==> src/rtl/init_seq.sv <==
// rtl/init_seq.sv - lock-qualified power-up init sequencer with per-channel strobes
module init_seq #(
    parameter int                      N_CH     = 4,
    parameter int                      CNT_W    = 16,
    parameter int                      WAIT_LEN = 200,
    parameter logic [N_CH*CNT_W-1:0]   ST_VEC   = {16'd100, 16'd100, 16'd24, 16'd4},
    parameter int                      PW       = 1,
    parameter logic [N_CH*16-1:0]      WORD_VEC = {4{16'd2}}
) (
    input  logic                 clk,
    input  logic                 rst,
    input  logic                 locked,
    input  logic                 restart,
    output logic [N_CH-1:0]      pulse,
    output logic [N_CH*16-1:0]   word,
    output logic                 busy,
    output logic                 done,
    output logic                 relock
);

    typedef enum logic [1:0] {
        S_IDLE  = 2'd0,
        S_COUNT = 2'd1,
        S_DONE  = 2'd2
    } state_t;

    localparam logic [CNT_W-1:0] WAIT_C = CNT_W'(WAIT_LEN);
    localparam logic [7:0]       PW_M1  = 8'(PW - 1);

    // Parameter sanity: reject configurations where a strobe could outlive the
    // count window or the terminal count cannot be represented.
    if (N_CH < 1 || N_CH > 16) begin : g_bad_nch
        $error("init_seq: N_CH must be 1..16");
    end
    if (PW < 1 || PW > 255) begin : g_bad_pw
        $error("init_seq: PW must be 1..255");
    end
    if (longint'(WAIT_LEN) >= (longint'(1) << CNT_W)) begin : g_bad_wait
        $error("init_seq: WAIT_LEN does not fit in CNT_W bits");
    end
    for (genvar g = 0; g < N_CH; g++) begin : g_st_chk
        if (longint'(ST_VEC[g*CNT_W +: CNT_W]) + longint'(PW) > longint'(WAIT_LEN)) begin : g_bad_st
            $error("init_seq: channel start count plus PW exceeds WAIT_LEN");
        end
    end

    state_t             state_q, state_d;
    logic [CNT_W-1:0]   cnt_q, cnt_d;
    logic [1:0]         sync_q, sync_d;
    logic [N_CH-1:0]    pulse_q, pulse_d;
    logic [7:0]         rem_q [N_CH];
    logic [7:0]         rem_d [N_CH];
    logic               busy_q, busy_d;
    logic               done_q, done_d;
    logic               relock_q, relock_d;
    logic               locked_s;
    logic               lost;

    assign locked_s = sync_q[1];
    assign lost     = (state_q != S_IDLE) && !locked_s;

    // Words are pure constants, independent of reset and clock.
    assign word   = WORD_VEC;
    assign pulse  = pulse_q;
    assign busy   = busy_q;
    assign done   = done_q;
    assign relock = relock_q;

    // Two-flop synchronizer input for the asynchronous lock indication.
    always_comb begin
        sync_d = {sync_q[0], locked};
    end

    // Sequencer next state: lock loss beats restart, cnt saturates at WAIT_LEN.
    always_comb begin
        state_d  = state_q;
        cnt_d    = cnt_q;
        relock_d = 1'b0;
        case (state_q)
            S_IDLE: begin
                cnt_d = '0;
                if (locked_s) begin
                    state_d = S_COUNT;
                end
            end
            S_COUNT: begin
                if (!locked_s) begin
                    state_d  = S_IDLE;
                    cnt_d    = '0;
                    relock_d = 1'b1;
                end else if (cnt_q == WAIT_C) begin
                    state_d = S_DONE;
                end else begin
                    cnt_d = cnt_q + 1'b1;
                end
            end
            S_DONE: begin
                if (!locked_s) begin
                    state_d  = S_IDLE;
                    cnt_d    = '0;
                    relock_d = 1'b1;
                end else if (restart) begin
                    state_d = S_COUNT;
                    cnt_d   = '0;
                end
            end
            default: begin
                state_d = S_IDLE;
                cnt_d   = '0;
            end
        endcase
        busy_d = (state_d == S_COUNT);
        done_d = (state_d == S_DONE);
    end

    // Per-channel strobes: fire after cnt hits the start count, hold PW cycles,
    // cut short only by lock loss (reset handled by the register block).
    always_comb begin
        for (int k = 0; k < N_CH; k++) begin
            pulse_d[k] = pulse_q[k];
            rem_d[k]   = rem_q[k];
            if (lost) begin
                pulse_d[k] = 1'b0;
                rem_d[k]   = '0;
            end else if (state_q == S_COUNT && cnt_q == ST_VEC[k*CNT_W +: CNT_W]) begin
                pulse_d[k] = 1'b1;
                rem_d[k]   = PW_M1;
            end else if (rem_q[k] != 8'd0) begin
                rem_d[k] = rem_q[k] - 8'd1;
            end else begin
                pulse_d[k] = 1'b0;
            end
        end
    end

    // State, counter, synchronizer and registered outputs.
    always_ff @(posedge clk or negedge rst) begin
        if (!rst) begin
            state_q  <= S_IDLE;
            cnt_q    <= '0;
            sync_q   <= '0;
            pulse_q  <= '0;
            busy_q   <= 1'b0;
            done_q   <= 1'b0;
            relock_q <= 1'b0;
            for (int k = 0; k < N_CH; k++) begin
                rem_q[k] <= '0;
            end
        end else begin
            state_q  <= state_d;
            cnt_q    <= cnt_d;
            sync_q   <= sync_d;
            pulse_q  <= pulse_d;
            busy_q   <= busy_d;
            done_q   <= done_d;
            relock_q <= relock_d;
            for (int k = 0; k < N_CH; k++) begin
                rem_q[k] <= rem_d[k];
            end
        end
    end

endmodule

==> config.mk <==
export PLATFORM = ihp-sg13g2
export DESIGN_NAME = init_seq
export DESIGN_NICKNAME = d
export VERILOG_FILES = /design/src/rtl/init_seq.sv
export SDC_FILE = /design/constraint.sdc
export NUM_CORES = 1
export LEC_CHECK = 0
export BUFFER_PORTS_ARGS = -buffer_cell sg13g2_buf_2
export CORE_UTILIZATION = 25
export DETAILED_ROUTE_END_ITERATION = 8
export HOLD_SLACK_MARGIN = 0.05
export PLACE_DENSITY = 0.4
export SLEW_MARGIN = 20
export SYNTH_ARGS = -nofsm -noshare
export SYNTH_HDL_FRONTEND = slang
export SYNTH_SLANG_ARGS = --single-unit
export TNS_END_PERCENT = 20
==> constraint.sdc <==
create_clock -name clk -period 2.8 [get_ports clk]
set_input_delay 0.28 -clock clk [delete_from_list [all_inputs] [get_ports clk]]
set_output_delay 0.28 -clock clk [all_outputs]
set_load 0.01 [all_outputs]
==> ihp-sg13g2_excerpts/config.mk <==
# Excerpt of ihp-sg13g2/config.mk
# A value set with ?= is a default, which the design's own settings replace.
export DONT_USE_CELLS += \
sg13g2_lgcp_1 \
sg13g2_sighold \
sg13g2_slgcp_1 \
sg13g2_dfrbp_2
export MIN_ROUTING_LAYER    ?= Metal2
export MAX_ROUTING_LAYER    ?= Metal5
==> ihp-sg13g2_excerpts/tech.lef <==
# Excerpt of ihp-sg13g2/lef/sg13g2_tech.lef
LAYER Metal1
  TYPE ROUTING ;
  DIRECTION HORIZONTAL ;
  PITCH 0.42 ;
  WIDTH 0.16 ;
END Metal1
LAYER Metal2
  TYPE ROUTING ;
  DIRECTION VERTICAL ;
  PITCH 0.48 ;
  WIDTH 0.20 ;
END Metal2
LAYER Metal3
  TYPE ROUTING ;
  DIRECTION HORIZONTAL ;
  PITCH 0.42 ;
  WIDTH 0.20 ;
END Metal3
LAYER Metal4
  TYPE ROUTING ;
  DIRECTION VERTICAL ;
  PITCH 0.48 ;
  WIDTH 0.20 ;
END Metal4
LAYER Metal5
  TYPE ROUTING ;
  DIRECTION HORIZONTAL ;
  PITCH 0.42 ;
  WIDTH 0.20 ;
END Metal5
# Excerpt of ihp-sg13g2/lef/sg13g2_stdcell.lef
SITE CoreSite
  CLASS CORE ;
  SIZE 0.48 BY 3.78 ;
END CoreSite
==> ihp-sg13g2_excerpts/setRC.tcl <==
# Excerpt of ihp-sg13g2/setRC.tcl
# Resistance in kohm and capacitance in pF, per um of wire. Final timing uses extracted values instead.
set_layer_rc -layer Metal2 -resistance 2.53519E-03 -capacitance 1.69121E-04
set_layer_rc -layer Metal3 -resistance 1.54329E-03 -capacitance 1.82832E-04
set_layer_rc -layer Metal4 -resistance 6.31424E-04 -capacitance 1.66454E-04
set_layer_rc -layer Metal5 -resistance 6.84051E-04 -capacitance 8.57431E-05
set_wire_rc -signal -resistance 2.07259E-03 -capacitance 1.73072E-04
set_wire_rc -clock -resistance 2.48603E-03 -capacitance 1.44812E-04
==> ihp-sg13g2_excerpts/cells.lib <==
/* An excerpt, not the whole library; the values are those that the flow read. It holds, for a
   selection of cell families, the type with the most total area after synthesis of run 1. It also
   covers part of the worst setup path after synthesis of run 1. Delay tables are given for some
   arcs of that path. Everything else is left out. */
/* ihp-sg13g2/lib/sg13g2_stdcell_typ_1p20V_25C.lib */
library (sg13g2_stdcell_typ_1p20V_25C) {
  delay_model : table_lookup;
  capacitive_load_unit (1,pf);
  leakage_power_unit : "1pW";
  time_unit : "1ns";
  voltage_unit : "1V";
  nom_temperature : 25;
  nom_voltage : 1.2;
  operating_conditions (sg13g2_stdcell_typ_1p20V_25C) {
    process : 1;
    temperature : 25;
    voltage : 1.2;
  }
  lu_table_template (TIMING_DELAY_7x7ds1) {
    variable_1 : input_net_transition;
    variable_2 : total_output_net_capacitance;
  }
  cell (sg13g2_a21oi_1) {
    area : 9.072;
    cell_leakage_power : 114.477;
    pin (Y) {
      direction : "output";
      function : "!((A1*A2)+B1)";
    }
    pin (A1) {
      direction : "input";
      capacitance : 0.00301392;
      rise_capacitance : 0.00298592;
      fall_capacitance : 0.00304192;
    }
    pin (A2) {
      direction : "input";
      capacitance : 0.00304949;
      rise_capacitance : 0.00309582;
      fall_capacitance : 0.00300316;
    }
    pin (B1) {
      direction : "input";
      capacitance : 0.00287829;
      rise_capacitance : 0.0029488;
      fall_capacitance : 0.00280779;
    }
  }
  cell (sg13g2_buf_1) {
    area : 7.2576;
    cell_leakage_power : 110.317;
    pin (X) {
      direction : "output";
      function : "A";
    }
    pin (A) {
      direction : "input";
      capacitance : 0.00226339;
      rise_capacitance : 0.00229273;
      fall_capacitance : 0.00223405;
    }
  }
  cell (sg13g2_buf_8) {
    area : 23.5872;
    pin (X) {
      direction : "output";
      function : "A";
      timing () {
        related_pin : "A";
        timing_sense : positive_unate;
        timing_type : combinational;
        cell_rise (TIMING_DELAY_7x7ds1) {
          index_1 ("0.0186, 0.0966, 0.174, 0.3294, 0.6408, 1.263, 2.5074");
          index_2 ("0.001, 0.1872, 0.312, 0.5184, 0.864, 1.44, 2.4");
          values ( \
            "0.0558704, 0.128711, 0.172578, 0.244419, 0.365035, 0.565099, 0.898737", \
            "0.0936785, 0.167695, 0.211413, 0.283443, 0.403843, 0.604508, 0.938082", \
            "0.118276, 0.194256, 0.23788, 0.309986, 0.430223, 0.630608, 0.964049", \
            "0.153844, 0.234287, 0.277558, 0.348997, 0.468887, 0.668695, 1.00243", \
            "0.202884, 0.292883, 0.335451, 0.406911, 0.526009, 0.725633, 1.05896", \
            "0.269509, 0.377137, 0.419155, 0.489546, 0.608051, 0.806617, 1.13888", \
            "0.359444, 0.487487, 0.536873, 0.606497, 0.725066, 0.923544, 1.25452" \
          );
        }
      }
    }
    pin (A) {
      direction : "input";
      capacitance : 0.00856578;
      rise_capacitance : 0.00870885;
      fall_capacitance : 0.00842272;
    }
  }
  cell (sg13g2_dfrbpq_1) {
    area : 48.9888;
    cell_leakage_power : 510.516;
    pin (Q) {
      direction : "output";
      function : "IQ";
      timing () {
        related_pin : "CLK";
        timing_sense : non_unate;
        timing_type : rising_edge;
        cell_rise (TIMING_DELAY_7x7ds1) {
          index_1 ("0.0186, 0.0966, 0.174, 0.3294, 0.6408, 1.263, 2.5074");
          index_2 ("0.001, 0.0234, 0.039, 0.0648, 0.108, 0.18, 0.3");
          values ( \
            "0.156312, 0.221556, 0.264872, 0.336742, 0.456284, 0.655461, 0.98727", \
            "0.193883, 0.259702, 0.303134, 0.374646, 0.494267, 0.693571, 1.02603", \
            "0.219552, 0.28525, 0.328671, 0.400172, 0.519756, 0.718981, 1.05283", \
            "0.258003, 0.323679, 0.367198, 0.438686, 0.558207, 0.75734, 1.0894", \
            "0.313349, 0.378983, 0.422406, 0.494019, 0.613563, 0.812697, 1.14462", \
            "0.389671, 0.455303, 0.498808, 0.570266, 0.689911, 0.889149, 1.22102", \
            "0.492522, 0.55849, 0.601935, 0.673454, 0.793027, 0.992345, 1.32417" \
          );
        }
      }
    }
    pin (CLK) {
      direction : "input";
      capacitance : 0.00276968;
      rise_capacitance : 0.00296935;
      fall_capacitance : 0.00253673;
    }
    pin (D) {
      direction : "input";
      capacitance : 0.00141962;
      rise_capacitance : 0.00140953;
      fall_capacitance : 0.00142972;
    }
    pin (RESET_B) {
      direction : "input";
      capacitance : 0.00508666;
      rise_capacitance : 0.00509659;
      fall_capacitance : 0.00507838;
    }
    ff (IQ,IQN) {
      clear : "RESET_B'";
      clocked_on : "CLK";
      next_state : "D";
    }
  }
  cell (sg13g2_nor2_1) {
    area : 7.2576;
    cell_leakage_power : 82.9235;
    pin (Y) {
      direction : "output";
      function : "!(A+B)";
    }
    pin (A) {
      direction : "input";
      capacitance : 0.00304068;
      rise_capacitance : 0.00301218;
      fall_capacitance : 0.00306918;
    }
    pin (B) {
      direction : "input";
      capacitance : 0.00291906;
      rise_capacitance : 0.00299277;
      fall_capacitance : 0.00284534;
    }
  }
}
; ---- Cells and area after synthesis of run 1, for the excerpt's cell types
[synth_cells_by_type]
columns = lib_cell, n, total_area_um2
row1 = dfrbpq_1, 57, 2792.4
row2 = buf_1, 69, 500.8
row3 = a21oi_1, 36, 326.6
row4 = nor2_1, 38, 275.8
row5 = buf_8, 3, 70.8
row6 = types not in the excerpt (27), 195, 2013.9
row7 = all cells, 398, 5980.1

; ---- Worst setup path after synthesis of run 1, arc by arc
; Ideal clock, no wire load.
[synth_launch]
path_type = flip-flop to flip-flop
launch_clk_at_ns = 0.0000
[synth_path_arcs]
columns = lib_cell, arc, edges, in_slew_ns, load_pF, cell_delay_ns, t_out_ns
row1 = dfrbpq_1, CLK -> Q, rise -> rise, 0.0000, 0.0321, 0.2367, 0.2367
row2 = nand2b_1, B -> Y, rise -> fall, 0.1381, 0.0115, 0.1230, 0.3597
row3 = nor4_2, C -> Y, fall -> rise, 0.0902, 0.0115, 0.1766, 0.5363
row4 = and4_1, D -> X, rise -> rise, 0.1614, 0.0087, 0.2137, 0.7500
row5 = buf_8, A -> X, rise -> rise, 0.0615, 0.0353, 0.0902, 0.8403
row6 = buf_16, A -> X, rise -> rise, 0.0328, 0.0575, 0.0740, 0.9143
row7 = nor3_2, B -> Y, rise -> fall, 0.0288, 0.0014, 0.0300, 0.9444
[synth_path_end]
arrival_time_ns = 0.9444
required_time_ns = 2.6716
setup_slack_ns = 1.7272

==> impl_metrics.csv, run 1 <==
group,metric,value,unit
timing,fanout_violations,1,
floorplanning,std_cell_rows,40,
timing,fmaxAchievable,0.743,GHz
global_routing,first_pass_grt_wire_length,17.0,mm
floorplanning,die_h,190,microns
timing,slew_headroom,84.9,%
clock_network,insertion_delay,0.29,ns
route,antenna_violating_nets_post_route,0,
critical_path,critical_path_peak_fanout,8,
placement,place_inst,413,
clock_network,sinks_on_clock_net,57,
synthesis,syn-instance-count,398,
synthesis,synth.yosys.seq_area_share,46.7,%
route,drt-initial-drc-count,125,
power,power.combinational.fraction,2.6,%
timing,final_skew,0.00338,ns
clock_network,clock_path_buffers,2,
floorplanning,core_area,23300,sq um
power,sw_frac_of_total,15.8,%
global_routing,gr-usage-metal3,7.27,%
clock_network,clk_transition_reported_paths,0.03,ns
clock_network,postCtsHoldBufs,0,
global_routing,grt.total_usage,4.17,%
clock_network,clock-root-buffer,"sg13g2_buf_8",
route,wl_per_cell,24.3,microns
floorplanning,chipWidth,190,microns
clock_network,cts_buffers,17,
critical_path,criticalPathCategory,"flip-flop to flip-flop",
floorplanning,taps,0,
power,powerDensity,345,nW/um^2
route,routed_wirelength,10.6,mm
synthesis,synth_warnings,1,
clock_network,cts_post_setup_buffers_inserted,0,
clock_network,count_of_cells_resized_by_post_cts_repair,0,
route,metal4RoutedLength,172,microns
run_status,violations,"fanout limit",
finish,layout-area-overhead-vs-synth,13.7,%
placement,dp_hpwl,8.16,mm
placement,finalWeightedCongestion,0.533,
timing,timing_worst_slew_pin_value,0.378,ns
power,net-switching-power,0.370,mW
timing,rsz0062_at_grt,"no",
power,p_leak,1060,nW
timing,crit_share_post_route,48.1,%
critical_path,element_type_at_the_critical_path_end,"flip-flop",
timing,setup_total_negative_slack,0,ns
timing,final_max_slew_viol_count,0,
run_status,outcome,"finished with violations",
finish,final_common_cell,"sg13g2_tielo",
finish,final_cell_mix,"sg13g2_tielo, sg13g2_dfrbpq_1, sg13g2_nor2_1",
route,drt-pass1-iter-count,4,
placement,placed_area,6010,sq um
power,power_frac_clock,50.2,%
critical_path,ff2ff_setup_slack,1.45,ns
synthesis,mappedNetlistArea,5980,sq um
worst_hold_path,min-delay-path-class,"primary input to flip-flop",
finish,stdcell_area,6800,sq um
power,cellInternalPower,1.98,mW
route,dr_total_vias,2577,
synthesis,postSynthRegisterBits,57,
clock_network,cts_max_level,4,
critical_path,critPathLaunchType,"flip-flop",
route,detailed_routing_wirelength_on_metal2,5.22,mm
power,share_seq_of_total_power,47.2,%
route,route.detailed.vias_per_inst,5.90,
global_routing,via_count_of_the_first_global_routing_pass,2690,
global_routing,grt-busiest-layer,"Metal2",
finish,layout.nets,436,
critical_path,crit_required,2.96,ns
global_routing,metal2_layer_usage_reported_by_global_route,9.65,%
timing,timing_hold_violations_final,0,
synthesis,synth_flop_cell,"sg13g2_dfrbpq_1",
synthesis,netlist-cell-type-count,32,
global_routing,antenna_violations_before_repair,0,
critical_path,worst_ep_arrival_time,1.51,ns
placement,port-buffer-count,10,
timing,final.setup.worst_slack,1.45,ns
global_routing,gr-usage-metal4,0,%
power,vdd_ir_drop_max,8580,uV
global_routing,grt_max_degree,17,
finish,layout-drive-gt1-share,9.61,%
synthesis,synth.avg_cell_area,15.0,sq um
flow_run,timing.max_cap.violations,0,
route,drc_violations_left,0,
finish,antenna_cells_inserted,0,
timing,min_period,1.35,ns
placement,preCtsSetupSlack,1.46,ns
finish,stdcell_count,437,
floorplanning,die_area,36000,sq um
global_routing,globalRouteOverflowTotal,0,
floorplanning,ioPinCount,75,
floorplanning,start_util,25.7,%
route,detailroute.wirelength.metal3,5.23,mm
clock_network,clock_tree_from_tritoncts,"built",
timing,final-setup-viol-count,0,
==> per-stage QoR <==
step                      hold WS, ns  total power, mW  utilization (%)
after global routing           0.0771             2.42             29.2
after CTS                      0.0887             2.36             29.2
after global placement          0.196             1.17             25.8
after floorplan                 0.184             1.17                -
after detailed placement        0.190             1.17             25.8
final                          0.0944             2.35             29.2
==> layer usage <==
| metal | part of all wire (%) | vias to the layer above |
|---|---|---|
| Metal2 | 49 | 1181 |
| Metal5 | 0 | - |
| Metal4 | 1.6 | 0 |
| Metal3 | 49 | 31 |
| Metal1 | - | 1365 |
==> path summary, 6_finish.rpt <==
kind	from	to	depth (start not counted)
max	busy$_DFF_PN0_	rem_q[7]$_DFFE_PN0P_	6
min	locked	sync_q[0]$_DFF_PN0_	1
max reg2reg	busy$_DFF_PN0_	rem_q[7]$_DFFE_PN0P_	6
min reg2reg	sync_q[0]$_DFF_PN0_	sync_q[1]$_DFF_PN0_	0
max in group asynchronous	rst	rem_q[27]$_DFFE_PN0P_	4
min in group asynchronous	rst	cnt_q[12]$_DFFE_PN0P_	1
==> synth_stat cells, types with 7 or more instances <==
cell | instances | area (sq um)
sg13g2_nor3_2 | 10 | 163
sg13g2_nor3_1 | 12 | 109
sg13g2_o21ai_1 | 24 | 218
sg13g2_nand3_1 | 11 | 99.8
sg13g2_nor4_1 | 11 | 120
sg13g2_nor2b_1 | 14 | 127
sg13g2_inv_1 | 17 | 92.5
sg13g2_a21oi_1 | 36 | 327
sg13g2_nor2_1 | 38 | 276
sg13g2_nand2b_1 | 7 | 63.5
sg13g2_nand4_1 | 12 | 131
sg13g2_nand2_1 | 24 | 174
sg13g2_buf_1 | 69 | 501
sg13g2_dfrbpq_1 | 57 | 2790
==> critical path, stage by stage (launching register included) <==
cell and delay (ns):
sg13g2_dfrbpq_1 0.18, sg13g2_buf_1 0.14, sg13g2_nand2b_1 0.14, sg13g2_nor4_2 0.21, sg13g2_and4_1 0.24, sg13g2_buf_1 0.21, sg13g2_nor4_1 0.09
==> flip-flops by register name, summed over array words and instances (netlist names) <==
name and count:
busy 1, sync_q 2, pulse 4, rem_q 32, cnt_q 16, relock 1
done 1
==> power groups by stage <==
stage	Clock [mW]	Combinational, mW	Sequential [mW]
finish	1.18	0.0604	1.11
global route	1.24	0.0696	1.11
CTS	1.20	0.0574	1.11
detailed placement	0	0.0572	1.12
global placement	0	0.0578	1.12
floorplan	0	0.0534	1.12
==> cell families (layout without fill, tap and decap cells) <==
family	after synthesis	count (layout)	synth area share, %
and+or+nand+nor	174	174	28.9
buffers and inverters	94	71	12.5
AOI/OAI and AO/OA	67	67	10.5
DFF	57	57	46.7
muxes	3	3	0.910
other	2	64	0.243
xor gates and xnor gates	1	1	0.243
==> area by class of cell <==
type | count | area [sq um]
clock buffers | 17 | 749
clock inverters | 7 | 38.1
fillers | 1562 | 16500
inverters | 17 | 92.5
multi-input cells | 245 | 2430
flip-flops and latches | 57 | 2790
tie cells | 64 | 464
repair buffers | 30 | 236
(Power assumes the default switching activity.)
==> run 2: changes to the inputs <==
--- a/config.mk
+++ b/config.mk
@@ -9,7 +9,7 @@
 export CORE_UTILIZATION = 25
 export DETAILED_ROUTE_END_ITERATION = 8
 export HOLD_SLACK_MARGIN = 0.05
-export PLACE_DENSITY = 0.4
+export PLACE_DENSITY = 0.42
 export SLEW_MARGIN = 20
 export SYNTH_ARGS = -nofsm -noshare
 export SYNTH_HDL_FRONTEND = slang
==> constraint.sdc (replaced) <==
create_clock -name clk -period 1.2 [get_ports clk]
set_input_delay 0.12 -clock clk [delete_from_list [all_inputs] [get_ports clk]]
set_output_delay 0.12 -clock clk [all_outputs]
set_load 0.01 [all_outputs]
==> run 2 against run 1 <==
  * Cell count increased by 9.2%
  * The flow still finishes with violations (fanout limit)
  * Count of clock-buffer cells in the layout unchanged
  * Die area unchanged
  * Largest cell class unchanged
  * Sequential cell count unchanged
  * Critical path type unchanged
  * Register-to-register slack got worse by 1.4 ns
  * Worst hold slack got worse by 0.011 ns
  * Global-route usage increased by 0.087 points
  * Total power increased by 130%
  * Final area increased by 5.5%
  * Wire length increased by 2.6%
==> impl_metrics.csv, run 2 (synthesis gave the netlist of run 1 again) <==
group,metric,value,unit
route,routed_wirelength,10.9,mm
route,drt-pass1-iter-count,4,
power,powerDensity,766,nW/um^2
critical_path,number_of_buffer_and_inverter_stages_on_the_critical_path,1,
floorplanning,chipWidth,190,microns
floorplanning,die_h,190,microns
finish,final_cell_mix,"sg13g2_tielo, sg13g2_dfrbpq_1, sg13g2_buf_1",
placement,port-buffer-count,10,
clock_network,cts_buffers,17,
route,drt-initial-drc-count,118,
clock_network,clock_tree_from_tritoncts,"built",
critical_path,critical-path-slowest-cell,"sg13g2_dfrbpq_1",
timing,min_period,1.11,ns
route,route.detailed.vias_per_inst,5.44,
power,cellInternalPower,4.62,mW
power,p_leak,1050,nW
finish,final_util,30.8,%
global_routing,globalRouteOverflowTotal,0,
finish,layout-drive-gt1-share,11.9,%
placement,placed_area,6310,sq um
placement,dp_hpwl,8.62,mm
power,share_seq_of_total_power,47.1,%
route,dr_total_vias,2594,
power,total_power,5.49,mW
route,detailroute.wirelength.metal3,5.40,mm
critical_path,worst_ep_arrival_time,1.28,ns
global_routing,grt_max_degree,17,
route,detailed_routing_wirelength_on_metal2,5.50,mm
critical_path,critical_path_peak_fanout,8,
power,power.combinational.fraction,2.8,%
power,sw_frac_of_total,15.8,%
critical_path,critPathLaunchType,"flip-flop",
run_status,violations,"fanout limit",
clock_network,insertion_delay,0.29,ns
floorplanning,taps,0,
power,net-switching-power,0.868,mW
critical_path,criticalPathCategory,"flip-flop to flip-flop",
power,vdd_ir_drop_max,20800,uV
finish,largest_reg_flops,32,
clock_network,clk_transition_reported_paths,0.03,ns
critical_path,element_type_at_the_critical_path_end,"flip-flop",
timing,timing_hold_violations_final,0,
global_routing,via_count_of_the_first_global_routing_pass,2843,
clock_network,sinks_on_clock_net,57,
timing,rsz0062_at_grt,"yes",
floorplanning,ioPinCount,75,
finish,layout-area-overhead-vs-synth,19.9,%
finish,final_common_cell,"sg13g2_tielo",
floorplanning,core_area,23300,sq um
power,power_frac_clock,50.1,%
timing,final_max_slew_viol_count,0,
finish,max_flop_register,"rem_q",
timing,crit_share_post_route,92.8,%
route,drc_violations_left,0,
global_routing,first_pass_grt_wire_length,17.4,mm
finish,stdcell_area,7170,sq um
clock_network,clock_path_buffers,2,
finish,num-fill-cells,1538,
placement,finalWeightedCongestion,0.527,
global_routing,grt.total_usage,4.26,%
worst_hold_path,min-delay-path-class,"primary input to asynchronous set/reset pin",
clock_network,cts_max_level,4,
floorplanning,start_util,25.7,%
finish,antenna_cells_inserted,0,
route,metal4RoutedLength,3,microns
timing,setup_total_negative_slack,0,ns
run_status,outcome,"finished with violations",
critical_path,peak_per_stage_delay_on_the_critical_path,0.21,ns
route,antenna_violating_nets_post_route,0,
route,wl_per_cell,22.8,microns
floorplanning,die_area,36000,sq um
critical_path,path_cells,"nor4_2, and3_1, and4_1, buf_4, nor4_1",
timing,final.hold.worst_slack,0.0834,ns
critical_path,crit_family,"simple AND/OR/NAND/NOR gates",
global_routing,antenna_violations_before_repair,0,
timing,slew_headroom,88.2,%
timing,final-setup-viol-count,0,
clock_network,clock-root-buffer,"sg13g2_buf_8",
critical_path,crit_required,1.36,ns
timing,final_skew,0.0127,ns
finish,layout.nets,476,
timing,fmaxAchievable,0.898,GHz
floorplanning,std_cell_rows,40,
timing,fanout_violations,1,
timing,timing_worst_slew_pin_value,0.297,ns
flow_run,timing.max_cap.violations,0,
==> run 2: cell count changes in the layout (fill, tap and decap cells not counted), sizes merged <==
cell | before | now
buf | 47 | 85
dlygate4sd3 | 0 | 2
==> run 2: path summary, 6_finish.rpt <==
| path | to | startpoint | cells after the start | slack [ns] |
|---|---|---|---|---|
| setup / recovery | rem_q[7]$_DFFE_PN0P_ | cnt_q[0]$_DFFE_PN0P_ | 5 | 0.09 |
| hold reg to reg | sync_q[1]$_DFF_PN0_ | sync_q[0]$_DFF_PN0_ | 0 | 0.20 |
| setup reg to reg | rem_q[7]$_DFFE_PN0P_ | cnt_q[0]$_DFFE_PN0P_ | 5 | 0.09 |
| min in group clk | sync_q[1]$_DFF_PN0_ | sync_q[0]$_DFF_PN0_ | 0 | 0.20 |
| max in group asynchronous | pulse[2]$_DFFE_PN0P_ | rst | 3 | 0.76 |
| hold / removal | cnt_q[2]$_DFFE_PN0P_ | rst | 1 | 0.08 |
==> run 2: repair_timing <==
action                                 in CTS  in global routing
endpoints found under the hold margin       2                  0
setup endpoints to repair                   0                 25
resized for setup                           0                  8
hold buffers                                2                  0
setup buffers                               0                  1
==> run 2: power by group through the flow <==
stage	Combinational (mW)	Sequential [mW]	Clock, mW
6_report	0.156	2.58	2.75
5_1_grt	0.178	2.58	2.90
4_1_cts	0.147	2.58	2.80
3_5_place_dp	0.143	2.61	0
3_3_place_gp	0.143	2.61	0
2_1_floorplan	0.124	2.61	0
==> run 2: cell type report <==
type | count | area, sq um | area share [%]
inverters | 17 | 92.5 | 1.29
repair buffers | 70 | 590 | 8.22
multi-input cells | 245 | 2440 | 34.1
tie cells | 64 | 464 | 6.48
flip-flops and latches | 57 | 2790 | 39.0
clock inverters | 7 | 38.1 | 0.531
clock buffers | 17 | 749 | 10.4
==> run 2: worst reg2reg max path, delay by kind of cell, from the launching register on <==
| family | cells | stage delay, ns |
|---|---|---|
| DFF | 1 | 0.21 |
| and+or+nand+nor | 4 | 0.61 |
| buffers and inverters | 1 | 0.15 |
==> run 2: per-layer routing <==
layer,vias up,track usage [%],part of all wire (%)
Metal1,1453,-,-
Metal2,1139,9.86,50
Metal3,2,7.41,50
Metal4,0,0,0.028
Metal5,-,0,0
==> run 2: metrics by stage <==
| step | instances | worst slack, ns |
|---|---|---|
| 2_1_floorplan | 460 | 0.127 |
| 3_3_place_gp | 450 | 0.0831 |
| 3_5_place_dp | 450 | 0.0459 |
| 4_1_cts | 476 | 0.0452 |
| 5_1_grt | 477 | -0.0234 |
| 6_report | 477 | 0.0863 |
==> run 3: changes to the inputs <==
--- a/config.mk
+++ b/config.mk
@@ -6,10 +6,10 @@
 export NUM_CORES = 1
 export LEC_CHECK = 0
 export BUFFER_PORTS_ARGS = -buffer_cell sg13g2_buf_2
-export CORE_UTILIZATION = 25
+export CORE_UTILIZATION = 40
 export DETAILED_ROUTE_END_ITERATION = 8
 export HOLD_SLACK_MARGIN = 0.05
-export PLACE_DENSITY = 0.42
+export PLACE_DENSITY = 0.62
 export SLEW_MARGIN = 20
 export SYNTH_ARGS = -nofsm -noshare
 export SYNTH_HDL_FRONTEND = slang
==> run 3 against run 2 <==
  * The run still ends with fanout limit unresolved
  * Global-route usage grew 1.7 points
  * Core utilization up 17 points
  * Register-to-register slack worse by 0.03 ns
  * Wire length down 4.0%
  * Clock power shrank 43%
  * Non-clock buffer count fell by 3
  * Total power down 21%
  * Critical endpoint is now done$_DFF_PN0_
  * Highest routed layer unchanged
==> impl_metrics.csv, run 3 (synthesis gave the netlist of run 1 again) <==
group,metric,value,unit
placement,finalWeightedCongestion,0.510,
finish,antenna_cells_inserted,0,
worst_hold_path,min-delay-path-class,"flip-flop to flip-flop",
finish,multiInputGateArea,2430,sq um
timing,final.hold.worst_slack,0.192,ns
clock_network,clock_path_buffers,2,
timing,final_max_slew_viol_count,0,
timing,min_period,1.14,ns
finish,max_flop_register,"rem_q",
placement,place_inst,445,
finish,final_cell_mix,"sg13g2_tielo, sg13g2_dfrbpq_1, sg13g2_buf_1",
route,antenna_violating_nets_post_route,0,
finish,layout.nets,473,
run_status,outcome,"finished with violations",
clock_network,sinks_on_clock_net,57,
clock_network,clk_transition_reported_paths,0.03,ns
floorplanning,std_cell_rows,31,
route,wl_per_cell,22.1,microns
route,route.detailed.vias_per_inst,5.59,
global_routing,via_count_of_the_first_global_routing_pass,2788,
finish,largest_reg_flops,32,
critical_path,criticalPathCategory,"flip-flop to flip-flop",
route,drt-pass1-iter-count,4,
critical_path,element_type_at_the_critical_path_end,"flip-flop",
power,sw_frac_of_total,15.7,%
power,vdd_ir_drop_max,10900,uV
floorplanning,ioPinCount,75,
global_routing,antenna_violations_before_repair,0,
critical_path,peak_per_stage_delay_on_the_critical_path,0.20,ns
critical_path,number_of_buffer_and_inverter_stages_on_the_critical_path,2,
timing,final_skew,0.00383,ns
critical_path,critPathLaunchType,"flip-flop",
finish,sequential_cell_area,2790,sq um
timing,timing_worst_slew_pin_value,0.314,ns
route,routed_wirelength,10.5,mm
power,net-switching-power,0.678,mW
floorplanning,core_area,14300,sq um
timing,timing_hold_violations_final,0,
route,detailed_routing_wirelength_on_metal2,5.73,mm
clock_network,cts_buffers,17,
route,dr_total_vias,2649,
finish,final_common_cell,"sg13g2_tielo",
floorplanning,start_util,41.9,%
route,drc_violations_left,0,
critical_path,critical-path-slowest-cell,"sg13g2_dfrbpq_1",
critical_path,critical_path_peak_fanout,4,
power,powerDensity,636,nW/um^2
floorplanning,die_h,157,microns
timing,rsz0062_at_grt,"yes",
timing,slew_headroom,87.5,%
finish,num-fill-cells,838,
clock_network,insertion_delay,0.33,ns
timing,fanout_violations,1,
global_routing,first_pass_grt_wire_length,16.6,mm
placement,dp_hpwl,8.04,mm
placement,port-buffer-count,10,
power,p_leak,502,nW
power,cellInternalPower,3.63,mW
finish,stdcell_count,474,
timing,final-setup-viol-count,0,
clock_network,clock-root-buffer,"sg13g2_buf_4",
floorplanning,taps,0,
global_routing,grt_max_degree,17,
timing,fmaxAchievable,0.878,GHz
finish,final_util,47.5,%
critical_path,worst_ep_arrival_time,1.35,ns
floorplanning,die_area,24700,sq um
floorplanning,chipWidth,157,microns
route,detailroute.wirelength.metal3,4.62,mm
timing,final.setup.worst_slack,0.0608,ns
finish,layout-drive-gt1-share,11.8,%
global_routing,grt.total_usage,5.98,%
route,metal4RoutedLength,103,microns
power,power_frac_clock,36.5,%
power,power.combinational.fraction,3.6,%
clock_network,cts_max_level,4,
power,share_seq_of_total_power,59.8,%
route,drt-initial-drc-count,97,
timing,crit_share_post_route,94.9,%
critical_path,path_cells,"nor4_2, buf_2, buf_1, nand3_1, nor3_1, a21o_1",
placement,preCtsSetupSlack,-0.00221,ns
clock_network,clock_tree_from_tritoncts,"built",
run_status,violations,"fanout limit",
flow_run,timing.max_cap.violations,0,
finish,layout-area-overhead-vs-synth,13.4,%
global_routing,globalRouteOverflowTotal,0,
critical_path,crit_family,"simple AND/OR/NAND/NOR gates",
critical_path,crit_required,1.41,ns
-- run 3: changes by cell type in the layout (fill, tap and decap cells not counted), sizes merged --
cell,delta
dlygate4sd3,+1
buf,-4
-- run 3: area by class of cell --
class	instances	area share [%]
Clock buffer	17	5.78
Timing Repair Buffer	67	8.37
Multi-Input combinational cell	245	35.9
Sequential cell	57	41.2
Clock inverter	7	0.562
Tie cell	64	6.85
Inverter	17	1.36
-- run 3: repair_timing --
action,CTS,global route
pin swaps,1,2
cloned,0,0
setup buffers,0,2
hold buffers,3,0
hold endpoints to repair,6,0
endpoints found under the setup margin,1,33
gates resized for setup,0,4
-- run 3: metal layers --
layer   vias to the layer above  global-route usage [%]  part of all wire [%]
Metal5                        -                       0                     0
Metal4                        0                       0                  0.98
Metal3                       22                    9.50                    44
Metal2                     1179                    15.0                    55
Metal1                     1448                       -                     -
-- run 3: worst register-to-register path: stages, from the launching register on --
cell	delay [ns]
sg13g2_dfrbpq_1	0.20
sg13g2_nor4_2	0.15
sg13g2_buf_2	0.12
sg13g2_buf_1	0.09
sg13g2_nand3_1	0.09
sg13g2_nor3_1	0.20
sg13g2_a21o_1	0.17
-- run 3: stage by stage --
stage	cell area [sq um]	setup TNS, ns	total power [mW]
3_3_place_gp	6280	0	2.75
2_1_floorplan	6430	0	2.73
3_5_place_dp	6280	-0.00221	2.75
6_report	6780	0	4.31
4_1_cts	6760	0	4.35
5_1_grt	6780	-0.0273	4.48
-- run 3: worst paths after layout --
kind	startpoint	endpoint	slack, ns	cells after the start
max in group asynchronous	rst	rem_q[12]$_DFFE_PN0P_	0.45	4
min in group asynchronous	rst	cnt_q[15]$_DFFE_PN0P_	0.39	2
min	sync_q[0]$_DFF_PN0_	sync_q[1]$_DFF_PN0_	0.19	0
max reg2reg	cnt_q[13]$_DFFE_PN0P_	done$_DFF_PN0_	0.06	6
max	cnt_q[13]$_DFFE_PN0P_	done$_DFF_PN0_	0.06	6
min reg2reg	sync_q[0]$_DFF_PN0_	sync_q[1]$_DFF_PN0_	0.19	0
-- run 3: power groups by stage --
stage	combinational, mW	sequential [mW]	clock, mW
final	0.157	2.58	1.58
after global routing	0.180	2.58	1.72
after CTS	0.148	2.58	1.62
after detailed placement	0.141	2.61	0
after global placement	0.140	2.61	0
after floorplan	0.124	2.61	0
